===== src/rtl/perceptron_pkg.sv =====
// Shared types and helpers for the perceptron training sequencer.
// PERCEPTRON_SAT_EN selects saturating weight updates (see sat_add).
package perceptron_pkg;

  localparam int unsigned DATA_W_DEF = 16;
  localparam int unsigned WIDE_W     = 64;

  typedef enum logic [2:0] {
    S_IDLE,
    S_APPLY,
    S_WAIT,
    S_EVAL,
    S_UPDATE
  } state_t;

  localparam logic CLASS_POS = 1'b1;
  localparam logic CLASS_NEG = 1'b0;

  typedef logic signed [WIDE_W-1:0] wide_t;

  // Operands arrive sign-extended to WIDE_W, so their sum cannot overflow.
  // It is clamped to the signed range of a w-bit word.
  function automatic wide_t sat_add(input wide_t a, input wide_t b, input int unsigned w);
    wide_t s;
    wide_t max_v;
    wide_t min_v;
    s     = a + b;
    max_v = (wide_t'(1) <<< (w - 1)) - wide_t'(1);
    min_v = -(wide_t'(1) <<< (w - 1));
    if (s > max_v)      sat_add = max_v;
    else if (s < min_v) sat_add = min_v;
    else                sat_add = s;
  endfunction

endpackage


===== src/rtl/perceptron_train_seq_weight_update.sv =====
// Combinational perceptron learning-rule update for a single weight.
// PERCEPTRON_SAT_EN selects saturation instead of modulo-2^DATA_W wrap.
module perceptron_weight_update
  import perceptron_pkg::*;
#(
  parameter int unsigned DATA_W   = DATA_W_DEF,
  parameter int unsigned LR_SHIFT = 4
) (
  input  logic [DATA_W-1:0] x,
  input  logic [DATA_W-1:0] w,
  input  logic              target,
  input  logic              err,
  output logic [DATA_W-1:0] w_new
);

  logic signed [DATA_W-1:0] d;
  logic        [DATA_W-1:0] w_upd;

  assign d = $signed(x) >>> LR_SHIFT;

`ifdef PERCEPTRON_SAT_EN
  wide_t w_wide;
  wide_t d_wide;
  assign w_wide = {{(WIDE_W-DATA_W){w[DATA_W-1]}}, w};
  assign d_wide = {{(WIDE_W-DATA_W){d[DATA_W-1]}}, d};
  assign w_upd  = DATA_W'(sat_add(w_wide, (target == CLASS_POS) ? d_wide : -d_wide, DATA_W));
`else
  // A DATA_W-bit add/sub yields exactly the low DATA_W bits of the wide sum.
  assign w_upd = (target == CLASS_POS) ? (w + d) : (w - d);
`endif

  assign w_new = err ? w_upd : w;

endmodule


===== src/rtl/perceptron_train_seq.sv =====
// Sequencer running one train/inference step of a two-input perceptron per sample.
// Build option: PERCEPTRON_SAT_EN (saturating weight update, else wrap).
module perceptron_train_seq
  import perceptron_pkg::*;
#(
  parameter int unsigned DATA_W   = DATA_W_DEF,
  parameter int unsigned LATENCY  = 2,
  parameter int unsigned LR_SHIFT = 4
) (
  input  logic              clk,
  input  logic              rst_n,
  input  logic              sample_valid,
  output logic              sample_ready,
  input  logic [DATA_W-1:0] x1,
  input  logic [DATA_W-1:0] x2,
  input  logic              target,
  input  logic              train_en,
  input  logic              clr_err,
  input  logic [DATA_W-1:0] weight1,
  input  logic [DATA_W-1:0] weight2,
  input  logic [DATA_W-1:0] result,
  output logic [DATA_W-1:0] data_in1,
  output logic [DATA_W-1:0] data_in2,
  output logic              input_write,
  output logic [DATA_W-1:0] weight1_new,
  output logic [DATA_W-1:0] weight2_new,
  output logic              weight_write,
  output logic              pred,
  output logic              pred_valid,
  output logic              done,
  output logic [15:0]       err_cnt
);

  state_t            state;
  logic [3:0]        lat_cnt;
  logic              target_q;
  logic              train_q;
  logic              err_q;
  logic              pred_next;
  logic              err_next;
  logic              eval_entry;
  logic [DATA_W-1:0] w1_calc;
  logic [DATA_W-1:0] w2_calc;

  assign pred_next = ($signed(result) >= 0);
  assign err_next  = (pred_next != target_q);

  // EVAL is entered once LATENCY-1 WAIT cycles have elapsed; with LATENCY=1 straight from APPLY.
  always_comb begin
    eval_entry = 1'b0;
    if (state == S_APPLY && LATENCY == 1)    eval_entry = 1'b1;
    if (state == S_WAIT  && lat_cnt == 4'd1) eval_entry = 1'b1;
  end

  perceptron_weight_update #(.DATA_W(DATA_W), .LR_SHIFT(LR_SHIFT)) u_upd1 (
    .x(data_in1), .w(weight1), .target(target_q), .err(err_next), .w_new(w1_calc)
  );

  perceptron_weight_update #(.DATA_W(DATA_W), .LR_SHIFT(LR_SHIFT)) u_upd2 (
    .x(data_in2), .w(weight2), .target(target_q), .err(err_next), .w_new(w2_calc)
  );

  always_ff @(posedge clk or negedge rst_n) begin
    if (!rst_n) begin
      state        <= S_IDLE;
      lat_cnt      <= '0;
      target_q     <= 1'b0;
      train_q      <= 1'b0;
      err_q        <= 1'b0;
      sample_ready <= 1'b1;
      data_in1     <= '0;
      data_in2     <= '0;
      input_write  <= 1'b0;
      weight1_new  <= '0;
      weight2_new  <= '0;
      weight_write <= 1'b0;
      pred         <= 1'b0;
      pred_valid   <= 1'b0;
      done         <= 1'b0;
      err_cnt      <= '0;
    end else begin
      input_write  <= 1'b0;
      pred_valid   <= 1'b0;
      done         <= 1'b0;
      weight_write <= 1'b0;

      if (clr_err)
        err_cnt <= '0;
      else if (state == S_UPDATE && err_q && err_cnt != '1)
        err_cnt <= err_cnt + 16'd1;

      if (eval_entry) begin
        state       <= S_EVAL;
        pred        <= pred_next;
        pred_valid  <= 1'b1;
        err_q       <= err_next;
        weight1_new <= w1_calc;
        weight2_new <= w2_calc;
      end else begin
        case (state)
          S_IDLE: begin
            if (sample_valid) begin
              data_in1     <= x1;
              data_in2     <= x2;
              target_q     <= target;
              train_q      <= train_en;
              sample_ready <= 1'b0;
              input_write  <= 1'b1;
              state        <= S_APPLY;
            end
          end
          S_APPLY: begin
            lat_cnt <= 4'(LATENCY - 1);
            state   <= S_WAIT;
          end
          S_WAIT: begin
            lat_cnt <= lat_cnt - 4'd1;
          end
          S_EVAL: begin
            done         <= 1'b1;
            weight_write <= err_q & train_q;
            state        <= S_UPDATE;
          end
          S_UPDATE: begin
            sample_ready <= 1'b1;
            state        <= S_IDLE;
          end
          default: state <= S_IDLE;
        endcase
      end
    end
  end

endmodule


===== config.mk =====
export PLATFORM = ihp-sg13g2
export DESIGN_NAME = perceptron_train_seq
export DESIGN_NICKNAME = d
export VERILOG_FILES = /design/src/rtl/perceptron_pkg.sv /design/src/rtl/perceptron_train_seq_weight_update.sv /design/src/rtl/perceptron_train_seq.sv
export SDC_FILE = /design/constraint.sdc
export NUM_CORES = 1
export LEC_CHECK = 0
export BUFFER_PORTS_ARGS = -buffer_cell sg13g2_buf_2
export CORE_UTILIZATION = 43
export CTS_CLUSTER_DIAMETER = 200
export CTS_CLUSTER_SIZE = 6
export DETAILED_ROUTE_END_ITERATION = 10
export PLACE_DENSITY = 0.73
export SKIP_CTS_REPAIR_TIMING = 1
export SYNTH_ARGS = -nofsm -noshare
export SYNTH_HDL_FRONTEND = slang
export SYNTH_SLANG_ARGS = --single-unit

===== constraint.sdc =====
create_clock -name clk -period 7.3 [get_ports clk]
set_clock_uncertainty 0.2 [all_clocks]
set_input_delay 1.095 -clock clk [delete_from_list [all_inputs] [get_ports clk]]
set_output_delay 1.095 -clock clk [all_outputs]
set_load 0.01 [all_outputs]

==> tab_implementation.tex, run 1 <==
\begin{tabular}{lr}
\hline
Metric & Value \\
\hline
\multicolumn{2}{l}{\textbf{Status}} \\
Outcome & finished with violations \\
Failing checks & max-fanout violations \\
\multicolumn{2}{l}{\textbf{Worst setup path}} \\
Worst endpoint data arrival time & about 3.2 ns \\
Crit-path slowest cell & sg13g2\_o21ai\_1 \\
Reg2reg start & data\_in1[5]\$\_DFFE\_PN0P\_ \\
Setup slack of the most critical reg-to-reg path & 4.38 ns \\
Path depth of the worst reg2reg path & 15 \\
Crit. End Element & flop \\
Kind of cell adding the most delay to the critical path & compound AO/OA/AOI/OAI gates \\
Crit path required time & about 7.3 ns \\
Crit. path cell count & 14 \\
Worst path cell trace & buf\_2, buf\_1, a21o\_1, a221oi\_1, o21ai\_1, and3\_1, o21ai\_1, nand4\_1, nand4\_1, buf\_1, a21oi\_1, mux2\_1, a221oi\_1, mux2\_1 \\
Setup crit start kind & input port \\
Worst setup path category & input port to flop \\
Worst path buffer plus inverter count & 3 \\
Crit path max fanout & 8 \\
Reg2Reg Capture Point & weight1\_new[12]\$\_DFFE\_PN0P\_ \\
Slowest stage delay, CP & $\sim$0.29 ns \\
\multicolumn{2}{l}{\textbf{Detailed routing}} \\
Vias per cell & 6.15 \\
Metal3 layer wire length in the routed design & between 10,000 and 15,000 um \\
Remaining number of nets flagged by the antenna check after routing & 0 \\
Number of optimization iterations in the first detailed-route pass & 5 \\
Metal2 wire length & 14,200 um \\
Routed length per placed instance & between 20 and 30 um \\
Total detailed-routing wirelength & 26,100 um \\
Initial DRC count & between 300 and 400 \\
Detail Route Metal4 WL & 595 um \\
Via count & around 6,300 \\
DRC violation count after routing & 0 \\
\multicolumn{2}{l}{\textbf{Synth}} \\
Number of distinct library cell variants in the gate-level netlist after synthesis & 33 \\
Synthesized area per cell & $\sim$14 sq um \\
Post-synthesis sequential area ratio & 38.4\% \\
Cell area after synthesis & between 10,000 and 15,000 sq um \\
Main combinational cell family by area after synthesis & simple AND/OR/NAND/NOR gates \\
Share of synthesized area spent on multiplexers & 4.00\% \\
Number of register bits inferred by synthesis & between 90 and 100 \\
Share of the synthesized area in compound gates (AO/OA/AOI/OAI) & about 15\% \\
Area fraction in and, or, nand and nor cells after synthesis & between 20\% and 30\% \\
Number of standard cells after synthesis & between 800 and 900 \\
Post-synth net total & 948 \\
Yosys warning total & 1 \\
Post-synthesis xor/xnor area fraction & a little under a tenth \\
\multicolumn{2}{l}{\textbf{Global routing}} \\
Overall track demand over capacity in global routing & 8.29\% \\
Number of global-route vias before repair & 6,345 \\
Pin count of the biggest net entering global routing & 17 \\
Antenna violations before repair & 0 \\
First-pass GRT wire length & between 40,000 and 50,000 um \\
Congestion Overflow GR & 0 \\
\multicolumn{2}{l}{\textbf{Floorplan}} \\
Die Height & 204 um \\
Top-Level Pins & 172 \\
Tap cell count & 0 \\
Std-Cell Core Area & around 28,000 sq um \\
Starting density of the core & $\sim$44\% \\
Die Footprint & 41,500 sq um \\
Die width & around 200 um \\
Number of standard-cell rows in the floorplan & 44 \\
\multicolumn{2}{l}{\textbf{Placed design}} \\
Setup WS pre-CTS & between 3 and 4 ns \\
HPWL reported at the end of detailed placement & 20,900 um \\
RD Place Congestion & just over 0.5 \\
I/O Buffers & 156 \\
Placed Instances & roughly 1,000 \\
\multicolumn{2}{l}{\textbf{Timing}} \\
Final setup violation count & 0 \\
Worst hold-check slack & 0.0788 ns \\
Final worst-path cycle share & between 40 and 50\% \\
Slew at the pin with the worst max-slew slack & about 0.41 ns \\
Achievable clock frequency & 314 MHz \\
Number of max-fanout violations in the final report & 1 \\
Slew HR & a little over four fifths \\
Unrepaired setup endpoints after global routing & no \\
Setup WS post-layout & 4.12 ns \\
Final-layout setup total negative slack & 0 ns \\
Final Hold Violating Endpoints & 0 \\
Final worst path period need & roughly 3.2 ns \\
Slew Viols, Final & 0 \\
\multicolumn{2}{l}{\textbf{Power and ir drop}} \\
Power after layout & around 0.0030 W \\
Leak pwr & approximately 950 nW \\
IR Drop Worst-Case VDD & between 15,000 and 20,000 uV \\
Power per Cell Area & around 210 nW/um\^{}2 \\
\multicolumn{2}{l}{\textbf{Final layout}} \\
Fraction of final layout cells with drive strength greater than 1 & between 15 and 20\% \\
Number of antenna cells inserted & 0 \\
Layout Nets & approximately 1,100 \\
Synthesis-to-finish area growth & 16.4\% \\
Final cell count without fillers & about 1,000 \\
Number of filler cells placed in the layout & 1,617 \\
\multicolumn{2}{l}{\textbf{CTS}} \\
Clock latency of the later-clocked register in the worst-skew pair & 0.30 ns \\
Clock slew at reported path FFs & about 0.03 ns \\
Buffers from clock root to sink, at most & 2 \\
Clock Root Buffer & sg13g2\_buf\_8 \\
CTS H-tree depth & 4 \\
TritonCTS buffer count & 17 \\
Clock tree from TritonCTS & done \\
CTS sink cnt & 96 \\
\multicolumn{2}{l}{\textbf{Worst hold path}} \\
Startpoint of the tightest hold check path & weight2\_new[11]\$\_DFFE\_PN0P\_ \\
Worst min-delay path endpoint & weight2\_new[11]\$\_DFFE\_PN0P\_ \\
Number of cells on the worst hold path & 2 \\
Worst min-delay path category & flop to flop \\
\multicolumn{2}{l}{\textbf{Job}} \\
Max-capacitance violation count & 0 \\
\hline
\end{tabular}
## worst max-delay path by stage
stage | from | slack, ns | end
2_1_floorplan | weight2[0] | 4.19 | weight2_new[15]$_DFFE_PN0P_
5_1_grt | weight1[0] | 4.01 | weight1_new[12]$_DFFE_PN0P_
6_report | weight1[4] | 4.12 | weight1_new[12]$_DFFE_PN0P_
4_1_cts | weight1[4] | 4.15 | weight1_new[12]$_DFFE_PN0P_
3_5_place_dp | weight1[4] | 3.83 | weight1_new[12]$_DFFE_PN0P_
3_3_place_gp | weight1[4] | 3.85 | weight1_new[12]$_DFFE_PN0P_
## logic make-up (layout without fill, tap and decap cells)
| family | after synthesis | count (layout) |
|---|---|---|
| compound gates | 190 | 190 |
| xor+xnor | 80 | 80 |
| buf+inv | 118 | 288 |
| flops | 96 | 96 |
| mux | 27 | 27 |
| simple gates | 351 | 351 |
## where the power goes
part / total (W) / switching, W / internal (W)
logic: 0.00142 / 0.000811 / 0.000612
clock network: 0.000488 / 0.000160 / 0.000328
registers: 0.00111 / 0.000102 / 0.00101
## per-layer routing
metal | up-vias | part of all wire [%] | GRT usage, %
Metal5 | - | 0 | 0
Metal3 | 118 | 44 | 12.9
Metal1 | 3364 | - | -
Metal4 | 0 | 2.3 | 0
Metal2 | 2861 | 54 | 21.1
## final cells by class
type	instances	area, sq um	share of cell area, %
clock buffer	17	749	5.26
inverter	39	212	1.49
multi-input combinational	648	6630	46.5
sequential	96	4700	33.0
timing repair buffer	232	1970	13.8
## synthesized netlist by cell type, drive strengths merged
cell	count	area (sq um)
mux2	27	490
o21ai	101	916
and2	20	181
xnor2	65	943
buf	79	702
a21oi	54	501
and4	2	29.0
or2	13	118
a221oi	8	116
inv	39	212
nor4	19	229
nand3	30	272
nor2b	11	99.8
nand2b	17	154
dfrbpq	96	4700
or4	12	174
nor3	30	287
nand4	19	207
a22oi	16	174
and3	10	127
xor2	15	218
nor2	86	628
a21o	11	140
or3	5	63.5
nand2	77	559
## state kept, by name, summed over array words and instances, names as in the netlist, 3 cells and up
signal       flops
data_in1        16
data_in2        16
state            3
weight2_new     16
weight1_new     16
err_cnt         16
lat_cnt          4
## cell usage in the layout, fill, tap and decap left out, types with 30 or more instances in the layout
cell             count
sg13g2_buf_2       156
sg13g2_o21ai_1     101
sg13g2_dfrbpq_1     96
sg13g2_nor2_1       85
sg13g2_nand2_1      77
sg13g2_buf_1        76
sg13g2_xnor2_1      65
sg13g2_a21oi_1      52
sg13g2_inv_1        39
sg13g2_nand3_1      30
## tightest hold or removal path, stage by stage, from the launching register on
cell	delay, ns
sg13g2_dfrbpq_1	0.17
sg13g2_nand2_1	0.03
sg13g2_o21ai_1	0.04
## metrics by stage
step / instance area [sq um] / util, %
floorplan: 12200 / -
global placement: 13500 / 48.2
detailed placement: 13500 / 48.2
CTS: 14300 / 50.9
global route: 14300 / 50.9
finish: 14300 / 50.9
Note: power is estimated with default switching activity, not from simulation.
==> run 2, diff against run 1 <==
- ABC_AREA: unset -> 1
- PLACE_DENSITY: 0.73 -> 0.78
- clock period: 7.3 -> 2.84 ns (I/O delays scaled with it)
==> run 2 against run 1 <==
The run still ends with max-fanout violations unresolved. Wire length decreased by 17%. Synthesized area decreased by 18%. Critical endpoint is now weight2_new[15]$_DFFE_PN0P_. Non-clock buffer count decreased by 35. Sequential share of layout area increased by 5.2 points. First-iteration DRC count decreased by 39%.
==> tab_implementation.tex, run 2 <==
\begin{tabular}{lr}
\hline
Metric & Value \\
\hline
\multicolumn{2}{l}{\textbf{Timing}} \\
Slew at the pin with the worst max-slew slack & 0.401 ns (was 0.405 ns) \\
Slew HR & 84.0\% (was 83.8\%) \\
Final Hold Violating Endpoints & 0 (unchanged) \\
Final worst path period need & around 2.5 ns \\
Final-layout setup total negative slack & 0 ns (unchanged) \\
Setup WS post-layout & 0.350 ns (was 4.12 ns) \\
Slew Viols, Final & 0 (unchanged) \\
Number of max-fanout violations in the final report & 1 (unchanged) \\
Final worst-path cycle share & 87.7\% \\
Unrepaired setup endpoints after global routing & no (unchanged) \\
Final setup violation count & 0 (unchanged) \\
Achievable clock frequency & $\sim$400 MHz \\
\multicolumn{2}{l}{\textbf{Worst setup path}} \\
Setup slack of the most critical reg-to-reg path & 0.35 ns (was 4.38 ns) \\
Worst setup path category & flop to flop (was input port to flop) \\
Crit path max fanout & 7 (was 8) \\
Crit path required time & 2.82 ns (was 7.28 ns) \\
Crit. End Element & flop (unchanged) \\
Setup crit start kind & flop (was input port) \\
Worst endpoint data arrival time & 2.47 ns (was 3.17 ns) \\
\multicolumn{2}{l}{\textbf{Global routing}} \\
Antenna violations before repair & 0 (unchanged) \\
Overall track demand over capacity in global routing & 8.37\% (was 8.29\%) \\
First-pass GRT wire length & 34,000 um (was 40,600 um) \\
Congestion Overflow GR & 0 (unchanged) \\
Pin count of the biggest net entering global routing & 17 (unchanged) \\
Number of global-route vias before repair & 5,147 (was 6,345) \\
\multicolumn{2}{l}{\textbf{Floorplan}} \\
Die Footprint & 35,400 sq um (was 41,500 sq um) \\
Tap cell count & 0 (unchanged) \\
Starting density of the core & 43.7\% (about the same) \\
Die Height & 188 um (was 204 um) \\
Number of standard-cell rows in the floorplan & 40 (was 44) \\
Std-Cell Core Area & 23,100 sq um (was 28,000 sq um) \\
Die width & 188 um (was 204 um) \\
Top-Level Pins & 172 (unchanged) \\
\multicolumn{2}{l}{\textbf{CTS}} \\
Clock latency of the later-clocked register in the worst-skew pair & 0.30 ns (about the same) \\
CTS sink cnt & 96 (unchanged) \\
CTS H-tree depth & 4 (unchanged) \\
Clock slew at reported path FFs & 0.03 ns (about the same) \\
Clock Root Buffer & sg13g2\_buf\_8 (unchanged) \\
Buffers from clock root to sink, at most & 2 (unchanged) \\
TritonCTS buffer count & 17 (unchanged) \\
Clock tree from TritonCTS & done (unchanged) \\
\multicolumn{2}{l}{\textbf{Detailed routing}} \\
Initial DRC count & 228 (was 373) \\
Number of optimization iterations in the first detailed-route pass & 4 (was 5) \\
Total detailed-routing wirelength & 21,700 um (was 26,100 um) \\
Vias per cell & 5.65 (was 6.15) \\
Routed length per placed instance & 24.6 um (was 25.3 um) \\
Metal3 layer wire length in the routed design & 9850 um (was 11,400 um) \\
Remaining number of nets flagged by the antenna check after routing & 0 (unchanged) \\
Via count & 4,991 (was 6,343) \\
Detail Route Metal4 WL & 546 um (was 595 um) \\
Metal2 wire length & 11,400 um (was 14,200 um) \\
DRC violation count after routing & 0 (unchanged) \\
\multicolumn{2}{l}{\textbf{Power and ir drop}} \\
Leak pwr & 749 nW (was 946 nW) \\
IR Drop Worst-Case VDD & 10,400 uV (was 15,700 uV) \\
Power per Cell Area & 577 nW/um\^{}2 (was 212 nW/um\^{}2) \\
\multicolumn{2}{l}{\textbf{Status}} \\
Failing checks & max-fanout violations (unchanged) \\
Outcome & finished with violations (unchanged) \\
\multicolumn{2}{l}{\textbf{Final layout}} \\
Synthesis-to-finish area growth & 22.4\% (was 16.4\%) \\
Layout Nets & 972 (was 1,120) \\
Number of antenna cells inserted & 0 (unchanged) \\
Most common cell after layout, fill and taps aside & sg13g2\_buf\_2 (unchanged) \\
Final cell count without fillers & 884 (was 1,032) \\
Most used cells in the layout excluding fill and tap cells & sg13g2\_buf\_2, sg13g2\_nand2\_1, sg13g2\_dfrbpq\_1 (was sg13g2\_buf\_2, sg13g2\_o21ai\_1, sg13g2\_dfrbpq\_1) \\
Fraction of final layout cells with drive strength greater than 1 & 26.0\% (was 17.4\%) \\
Number of filler cells placed in the layout & 1,305 (was 1,617) \\
\multicolumn{2}{l}{\textbf{Synth}} \\
Post-synth net total & 778 (was 948) \\
Top area cells in the synthesized netlist & sg13g2\_dfrbpq\_1, sg13g2\_nand2\_1, sg13g2\_nor2\_1 (was sg13g2\_dfrbpq\_1, sg13g2\_xnor2\_1, sg13g2\_o21ai\_1) \\
Synthesized area per cell & 14.6 sq um (was 14.2 sq um) \\
Post-synthesis sequential area ratio & 46.7\% (was 38.4\%) \\
Number of register bits inferred by synthesis & 96 (unchanged) \\
Library cell occupying the most area in the post-synthesis netlist & sg13g2\_dfrbpq\_1 (unchanged) \\
Ranking of synthesized cells by instance count & sg13g2\_nand2\_1, sg13g2\_dfrbpq\_1, sg13g2\_nor2\_1 (was sg13g2\_o21ai\_1, sg13g2\_dfrbpq\_1, sg13g2\_nor2\_1) \\
Number of distinct library cell variants in the gate-level netlist after synthesis & 33 (unchanged) \\
Dominant cell by count in the synthesized netlist & sg13g2\_nand2\_1 (was sg13g2\_o21ai\_1) \\
Number of standard cells after synthesis & 692 (was 862) \\
Area fraction of the dominant cell type after synthesis & 46.7\% (was 38.4\%) \\
Flip-flop cell with the highest count after synthesis & sg13g2\_dfrbpq\_1 (unchanged) \\
Yosys warning total & 1 (unchanged) \\
Cell area after synthesis & 10,100 sq um (was 12,200 sq um) \\
\multicolumn{2}{l}{\textbf{Placed design}} \\
I/O Buffers & 156 (unchanged) \\
Placed Instances & 867 (was 1,015) \\
HPWL reported at the end of detailed placement & 17,900 um (was 20,900 um) \\
Setup WS pre-CTS & 0.360 ns (was 3.83 ns) \\
RD Place Congestion & 0.536 (was 0.510) \\
\multicolumn{2}{l}{\textbf{Worst hold path}} \\
Worst min-delay path category & input port to flop (was flop to flop) \\
\multicolumn{2}{l}{\textbf{Job}} \\
Max-capacitance violation count & 0 (unchanged) \\
\hline
\end{tabular}
-- run 2: layout make-up --
type	instances	area (sq um)	share of cell area (%)
Sequential cell	96	4700	38.1
Clock buffer	17	749	6.08
Inverter	82	464	3.77
Multi-Input combinational cell	492	4700	38.1
Timing Repair Buffer	197	1720	13.9
-- run 2: per-layer routing --
layer / global-route usage, % / share of wire (%)
Metal2: 20.7 / 52
Metal5: 0 / 0
Metal4: 0.0126 / 2.5
Metal3: 13.5 / 45
-- run 2: path summary, 6_finish.rpt --
kind / endpoint / cells after the start / from
min reg2reg: state[0]$_DFFE_PN0P_ / 1 / state[0]$_DFFE_PN0P_
min: pred$_DFFE_PN0P_ / 2 / result[15]
max in group asynchronous: weight2_new[14]$_DFFE_PN0P_ / 4 / rst_n
min in group asynchronous: err_cnt[6]$_DFFE_PN0P_ / 1 / rst_n
max reg2reg: weight2_new[15]$_DFFE_PN0P_ / 22 / target_q$_DFFE_PN0P_
max: weight2_new[15]$_DFFE_PN0P_ / 22 / target_q$_DFFE_PN0P_
-- run 2: logic make-up (layout without fill, tap and decap cells) --
kind of cell           count (synthesis)  after routing  synth area share [%]
AND/OR/NAND/NOR                      335            335                  28.0
buffers and inverters                104            296                  6.73
AO/OA/AOI/OAI                        105            105                  10.3
multiplexers                          20             20                  3.62
flip-flops                            96             96                  46.7
XOR/XNOR                              32             32                  4.61
-- run 2: worst max-delay path: stages (launching register included) --
cell and delay [ns]:
sg13g2_dfrbpq_1 0.32, sg13g2_buf_1 0.23, sg13g2_nand2_1 0.10, sg13g2_a21oi_1 0.13, sg13g2_a21oi_2 0.06, sg13g2_o21ai_1 0.14, sg13g2_nand2_2 0.08, sg13g2_nand2_2 0.05
sg13g2_nand2_2 0.07, sg13g2_nand2_2 0.05, sg13g2_nand2_2 0.05, sg13g2_nand2_1 0.04, sg13g2_nand3_1 0.09, sg13g2_nand2_1 0.06, sg13g2_nand3_1 0.11, sg13g2_nand2_2 0.06
sg13g2_nand3_1 0.11, sg13g2_nand2_2 0.07, sg13g2_nand3_1 0.12, sg13g2_nand3_1 0.08, sg13g2_nand2_1 0.06, sg13g2_nand3_1 0.05, sg13g2_nand2_1 0.06
-- run 2: where the power goes --
group | total (W) | internal, W | switching [W]
clock | 0.00124 | 0.000843 | 0.000401
sequential | 0.00286 | 0.00260 | 0.000259
combinational | 0.00301 | 0.00129 | 0.00173
total | 0.00712 | 0.00473 | 0.00239
-- run 2: through the flow --
step	util (%)	hold WS (ns)	total power [W]	area [sq um]
2_1_floorplan	-	0.0597	0.00500	10100
3_3_place_gp	50.2	0.0768	0.00579	11600
3_5_place_dp	50.2	0.0809	0.00589	11600
4_1_cts	53.4	0.0660	0.00715	12300
5_1_grt	53.4	0.0664	0.00760	12300
6_report	53.4	0.0887	0.00712	12300
==> run 3, diff against run 2 <==
- PLACE_DENSITY: 0.78 -> 0.71
==> run 3 against run 2 <==
The run still ends with max-fanout violations unresolved. Worst hold slack got worse by 0.015 ns. Count of clock-buffer cells in the layout did not move. Sequential power barely moved. Register-to-register slack improved by 0.04 ns. Combinational power barely moved. Final cell count rose by 0.34%. Clock power barely moved. Non-clock buffer count rose by 3. Wire length fell by 1.4%. Flip-flop and latch count did not move.
==> tab_implementation.tex, run 3 (same netlist as run 2, synthesis figures left out) <==
\begin{tabular}{lr}
\hline
Metric & Value \\
\hline
\multicolumn{2}{l}{\textbf{Status}} \\
Outcome & finished with violations (unchanged) \\
Failing checks & max-fanout violations (unchanged) \\
\multicolumn{2}{l}{\textbf{Global routing}} \\
Overall track demand over capacity in global routing & 8.23\% (was 8.37\%) \\
First-pass GRT wire length & 33,400 um (was 34,000 um) \\
Number of global-route vias before repair & 5,200 (was 5,147) \\
Antenna violations before repair & 0 (unchanged) \\
Congestion Overflow GR & 0 (unchanged) \\
Pin count of the biggest net entering global routing & 17 (unchanged) \\
\multicolumn{2}{l}{\textbf{Worst setup path}} \\
Setup slack of the most critical reg-to-reg path & 0.39 ns (was 0.35 ns) \\
Reg2reg start & target\_q\$\_DFFE\_PN0P\_ (unchanged) \\
Crit path max fanout & 8 (was 7) \\
Setup crit start kind & flop (unchanged) \\
Reg2Reg Capture Point & weight2\_new[15]\$\_DFFE\_PN0P\_ (unchanged) \\
Worst setup path start & target\_q\$\_DFFE\_PN0P\_ (unchanged) \\
Worst endpoint data arrival time & 2.43 ns (was 2.47 ns) \\
Crit path required time & 2.82 ns (about the same) \\
Crit. End Element & flop (unchanged) \\
Path depth of the worst reg2reg path & 23 (was 22) \\
Worst setup path category & flop to flop (unchanged) \\
\multicolumn{2}{l}{\textbf{Worst hold path}} \\
Startpoint of the tightest hold check path & clr\_err (was result[15]) \\
Worst min-delay path category & input port to flop (unchanged) \\
Worst min-delay path endpoint & err\_cnt[7]\$\_DFFE\_PN0P\_ (was pred\$\_DFFE\_PN0P\_) \\
Number of cells on the worst hold path & 2 (unchanged) \\
\multicolumn{2}{l}{\textbf{Detailed routing}} \\
Via count & 4,919 (was 4,991) \\
Total detailed-routing wirelength & 21,400 um (was 21,700 um) \\
DRC violation count after routing & 0 (unchanged) \\
Number of optimization iterations in the first detailed-route pass & 4 (unchanged) \\
Initial DRC count & 213 (was 228) \\
Routed length per placed instance & 24.2 um (was 24.6 um) \\
Remaining number of nets flagged by the antenna check after routing & 0 (unchanged) \\
Vias per cell & 5.55 (was 5.65) \\
\multicolumn{2}{l}{\textbf{Floorplan}} \\
Die Height & 188 um (unchanged) \\
Starting density of the core & 43.7\% (unchanged) \\
Number of standard-cell rows in the floorplan & 40 (unchanged) \\
Std-Cell Core Area & 23,100 sq um (unchanged) \\
Tap cell count & 0 (unchanged) \\
Die width & 188 um (unchanged) \\
Top-Level Pins & 172 (unchanged) \\
Die Footprint & 35,400 sq um (unchanged) \\
\multicolumn{2}{l}{\textbf{Final layout}} \\
Number of antenna cells inserted & 0 (unchanged) \\
Layout Nets & 975 (was 972) \\
Most used cells in the layout excluding fill and tap cells & sg13g2\_buf\_2, sg13g2\_nand2\_1, sg13g2\_dfrbpq\_1 (unchanged) \\
Most common cell after layout, fill and taps aside & sg13g2\_buf\_2 (unchanged) \\
Synthesis-to-finish area growth & 22.6\% (was 22.4\%) \\
Fin util & 53.5\% (was 53.4\%) \\
Fraction of final layout cells with drive strength greater than 1 & 25.8\% (was 26.0\%) \\
\multicolumn{2}{l}{\textbf{Timing}} \\
Slew at the pin with the worst max-slew slack & 0.370 ns (was 0.401 ns) \\
Final setup violation count & 0 (unchanged) \\
Slew HR & 85.2\% (was 84.0\%) \\
Final-layout setup total negative slack & 0 ns (unchanged) \\
Final worst path period need & 2.45 ns (was 2.49 ns) \\
Achievable clock frequency & 407 MHz (was 402 MHz) \\
Number of max-fanout violations in the final report & 1 (unchanged) \\
Final Hold Violating Endpoints & 0 (unchanged) \\
Slew Viols, Final & 0 (unchanged) \\
Final worst-path cycle share & 86.4\% (was 87.7\%) \\
Unrepaired setup endpoints after global routing & no (unchanged) \\
\multicolumn{2}{l}{\textbf{CTS}} \\
Clock tree from TritonCTS & done (unchanged) \\
Buffers from clock root to sink, at most & 2 (unchanged) \\
Clock latency of the later-clocked register in the worst-skew pair & 0.30 ns (about the same) \\
TritonCTS buffer count & 17 (unchanged) \\
CTS H-tree depth & 4 (unchanged) \\
Clock Root Buffer & sg13g2\_buf\_8 (unchanged) \\
Clock slew at reported path FFs & 0.03 ns (about the same) \\
CTS sink cnt & 96 (unchanged) \\
\multicolumn{2}{l}{\textbf{Placed design}} \\
I/O Buffers & 156 (unchanged) \\
HPWL reported at the end of detailed placement & 17,700 um (was 17,900 um) \\
RD Place Congestion & 0.548 (was 0.536) \\
\multicolumn{2}{l}{\textbf{Power and ir drop}} \\
IR Drop Worst-Case VDD & 14,400 uV (was 10,400 uV) \\
Power per Cell Area & 577 nW/um\^{}2 (about the same) \\
Leak pwr & 729 nW (was 749 nW) \\
Power after layout & 0.00713 W (was 0.00712 W) \\
\multicolumn{2}{l}{\textbf{Job}} \\
Max-capacitance violation count & 0 (unchanged) \\
\hline
\end{tabular}
==> run 3: cell types whose count changed in the layout (fill, tap and decap cells not counted), sizes merged <==
cell / delta
buf: +3
==> run 3: where the power goes <==
| group | switching [W] | total [W] | internal, W |
|---|---|---|---|
| sequential | 0.000252 | 0.00285 | 0.00260 |
| clock | 0.000401 | 0.00124 | 0.000842 |
| combinational | 0.00174 | 0.00304 | 0.00129 |
==> run 3: how the worst max path moves through the flow <==
stage                                              to  slack, ns  cells after the start
after floorplan           weight2_new[15]$_DFFE_PN0P_       0.71                     20
after global placement     weight2_new[2]$_DFFE_PN0P_       0.47                     10
after detailed placement  weight2_new[15]$_DFFE_PN0P_       0.44                     23
after CTS                 weight2_new[15]$_DFFE_PN0P_       0.41                     23
after global routing      weight1_new[14]$_DFFE_PN0P_       0.14                     24
final                     weight2_new[15]$_DFFE_PN0P_       0.39                     23
==> run 3: per-layer routing <==
| metal | track usage (%) | vias up | routed length (um) |
|---|---|---|---|
| Metal1 | - | 2717 | - |
| Metal2 | 20.1 | 2145 | 11100 |
| Metal3 | 13.5 | 57 | 9800 |
| Metal4 | 0 | 0 | 511 |
| Metal5 | 0 | - | 0 |
==> run 3: through the flow <==
stage	hold slack [ns]	cell area (sq um)	setup slack, ns	std cells
after floorplan	0.0597	10100	0.712	692
after global placement	0.0778	11600	0.471	870
after detailed placement	0.0845	11600	0.438	870
after CTS	0.0545	12400	0.412	887
after global routing	0.0496	12400	0.136	887
final	0.0737	12400	0.385	887
==> run 3: area by class of cell <==
type	count	area, sq um
clock buffers	17	749
fillers	1399	10700
inverters	82	464
multi-input cells	492	4700
flip-flops and latches	96	4700
repair buffers	200	1740
==> run 3: critical path: stages (launching register included) <==
cell             delay [ns]
sg13g2_dfrbpq_1        0.28
sg13g2_buf_2           0.21
sg13g2_nand2_1         0.09
sg13g2_a21oi_1         0.13
sg13g2_a21oi_2         0.06
sg13g2_o21ai_1         0.15
sg13g2_nand2_2         0.08
sg13g2_nand2_2         0.05
sg13g2_nand2_2         0.07
sg13g2_nand2_2         0.05
sg13g2_nand2_2         0.05
sg13g2_nand2_1         0.04
sg13g2_nand3_1         0.11
sg13g2_nand2_1         0.08
sg13g2_nand3_1         0.12
sg13g2_nand2_2         0.06
sg13g2_nand3_1         0.11
sg13g2_nand2_2         0.07
sg13g2_nand2_2         0.06
sg13g2_nand2_2         0.04
sg13g2_nand3_1         0.07
sg13g2_nand2_1         0.05
sg13g2_nand3_1         0.07
sg13g2_nand2_1         0.04
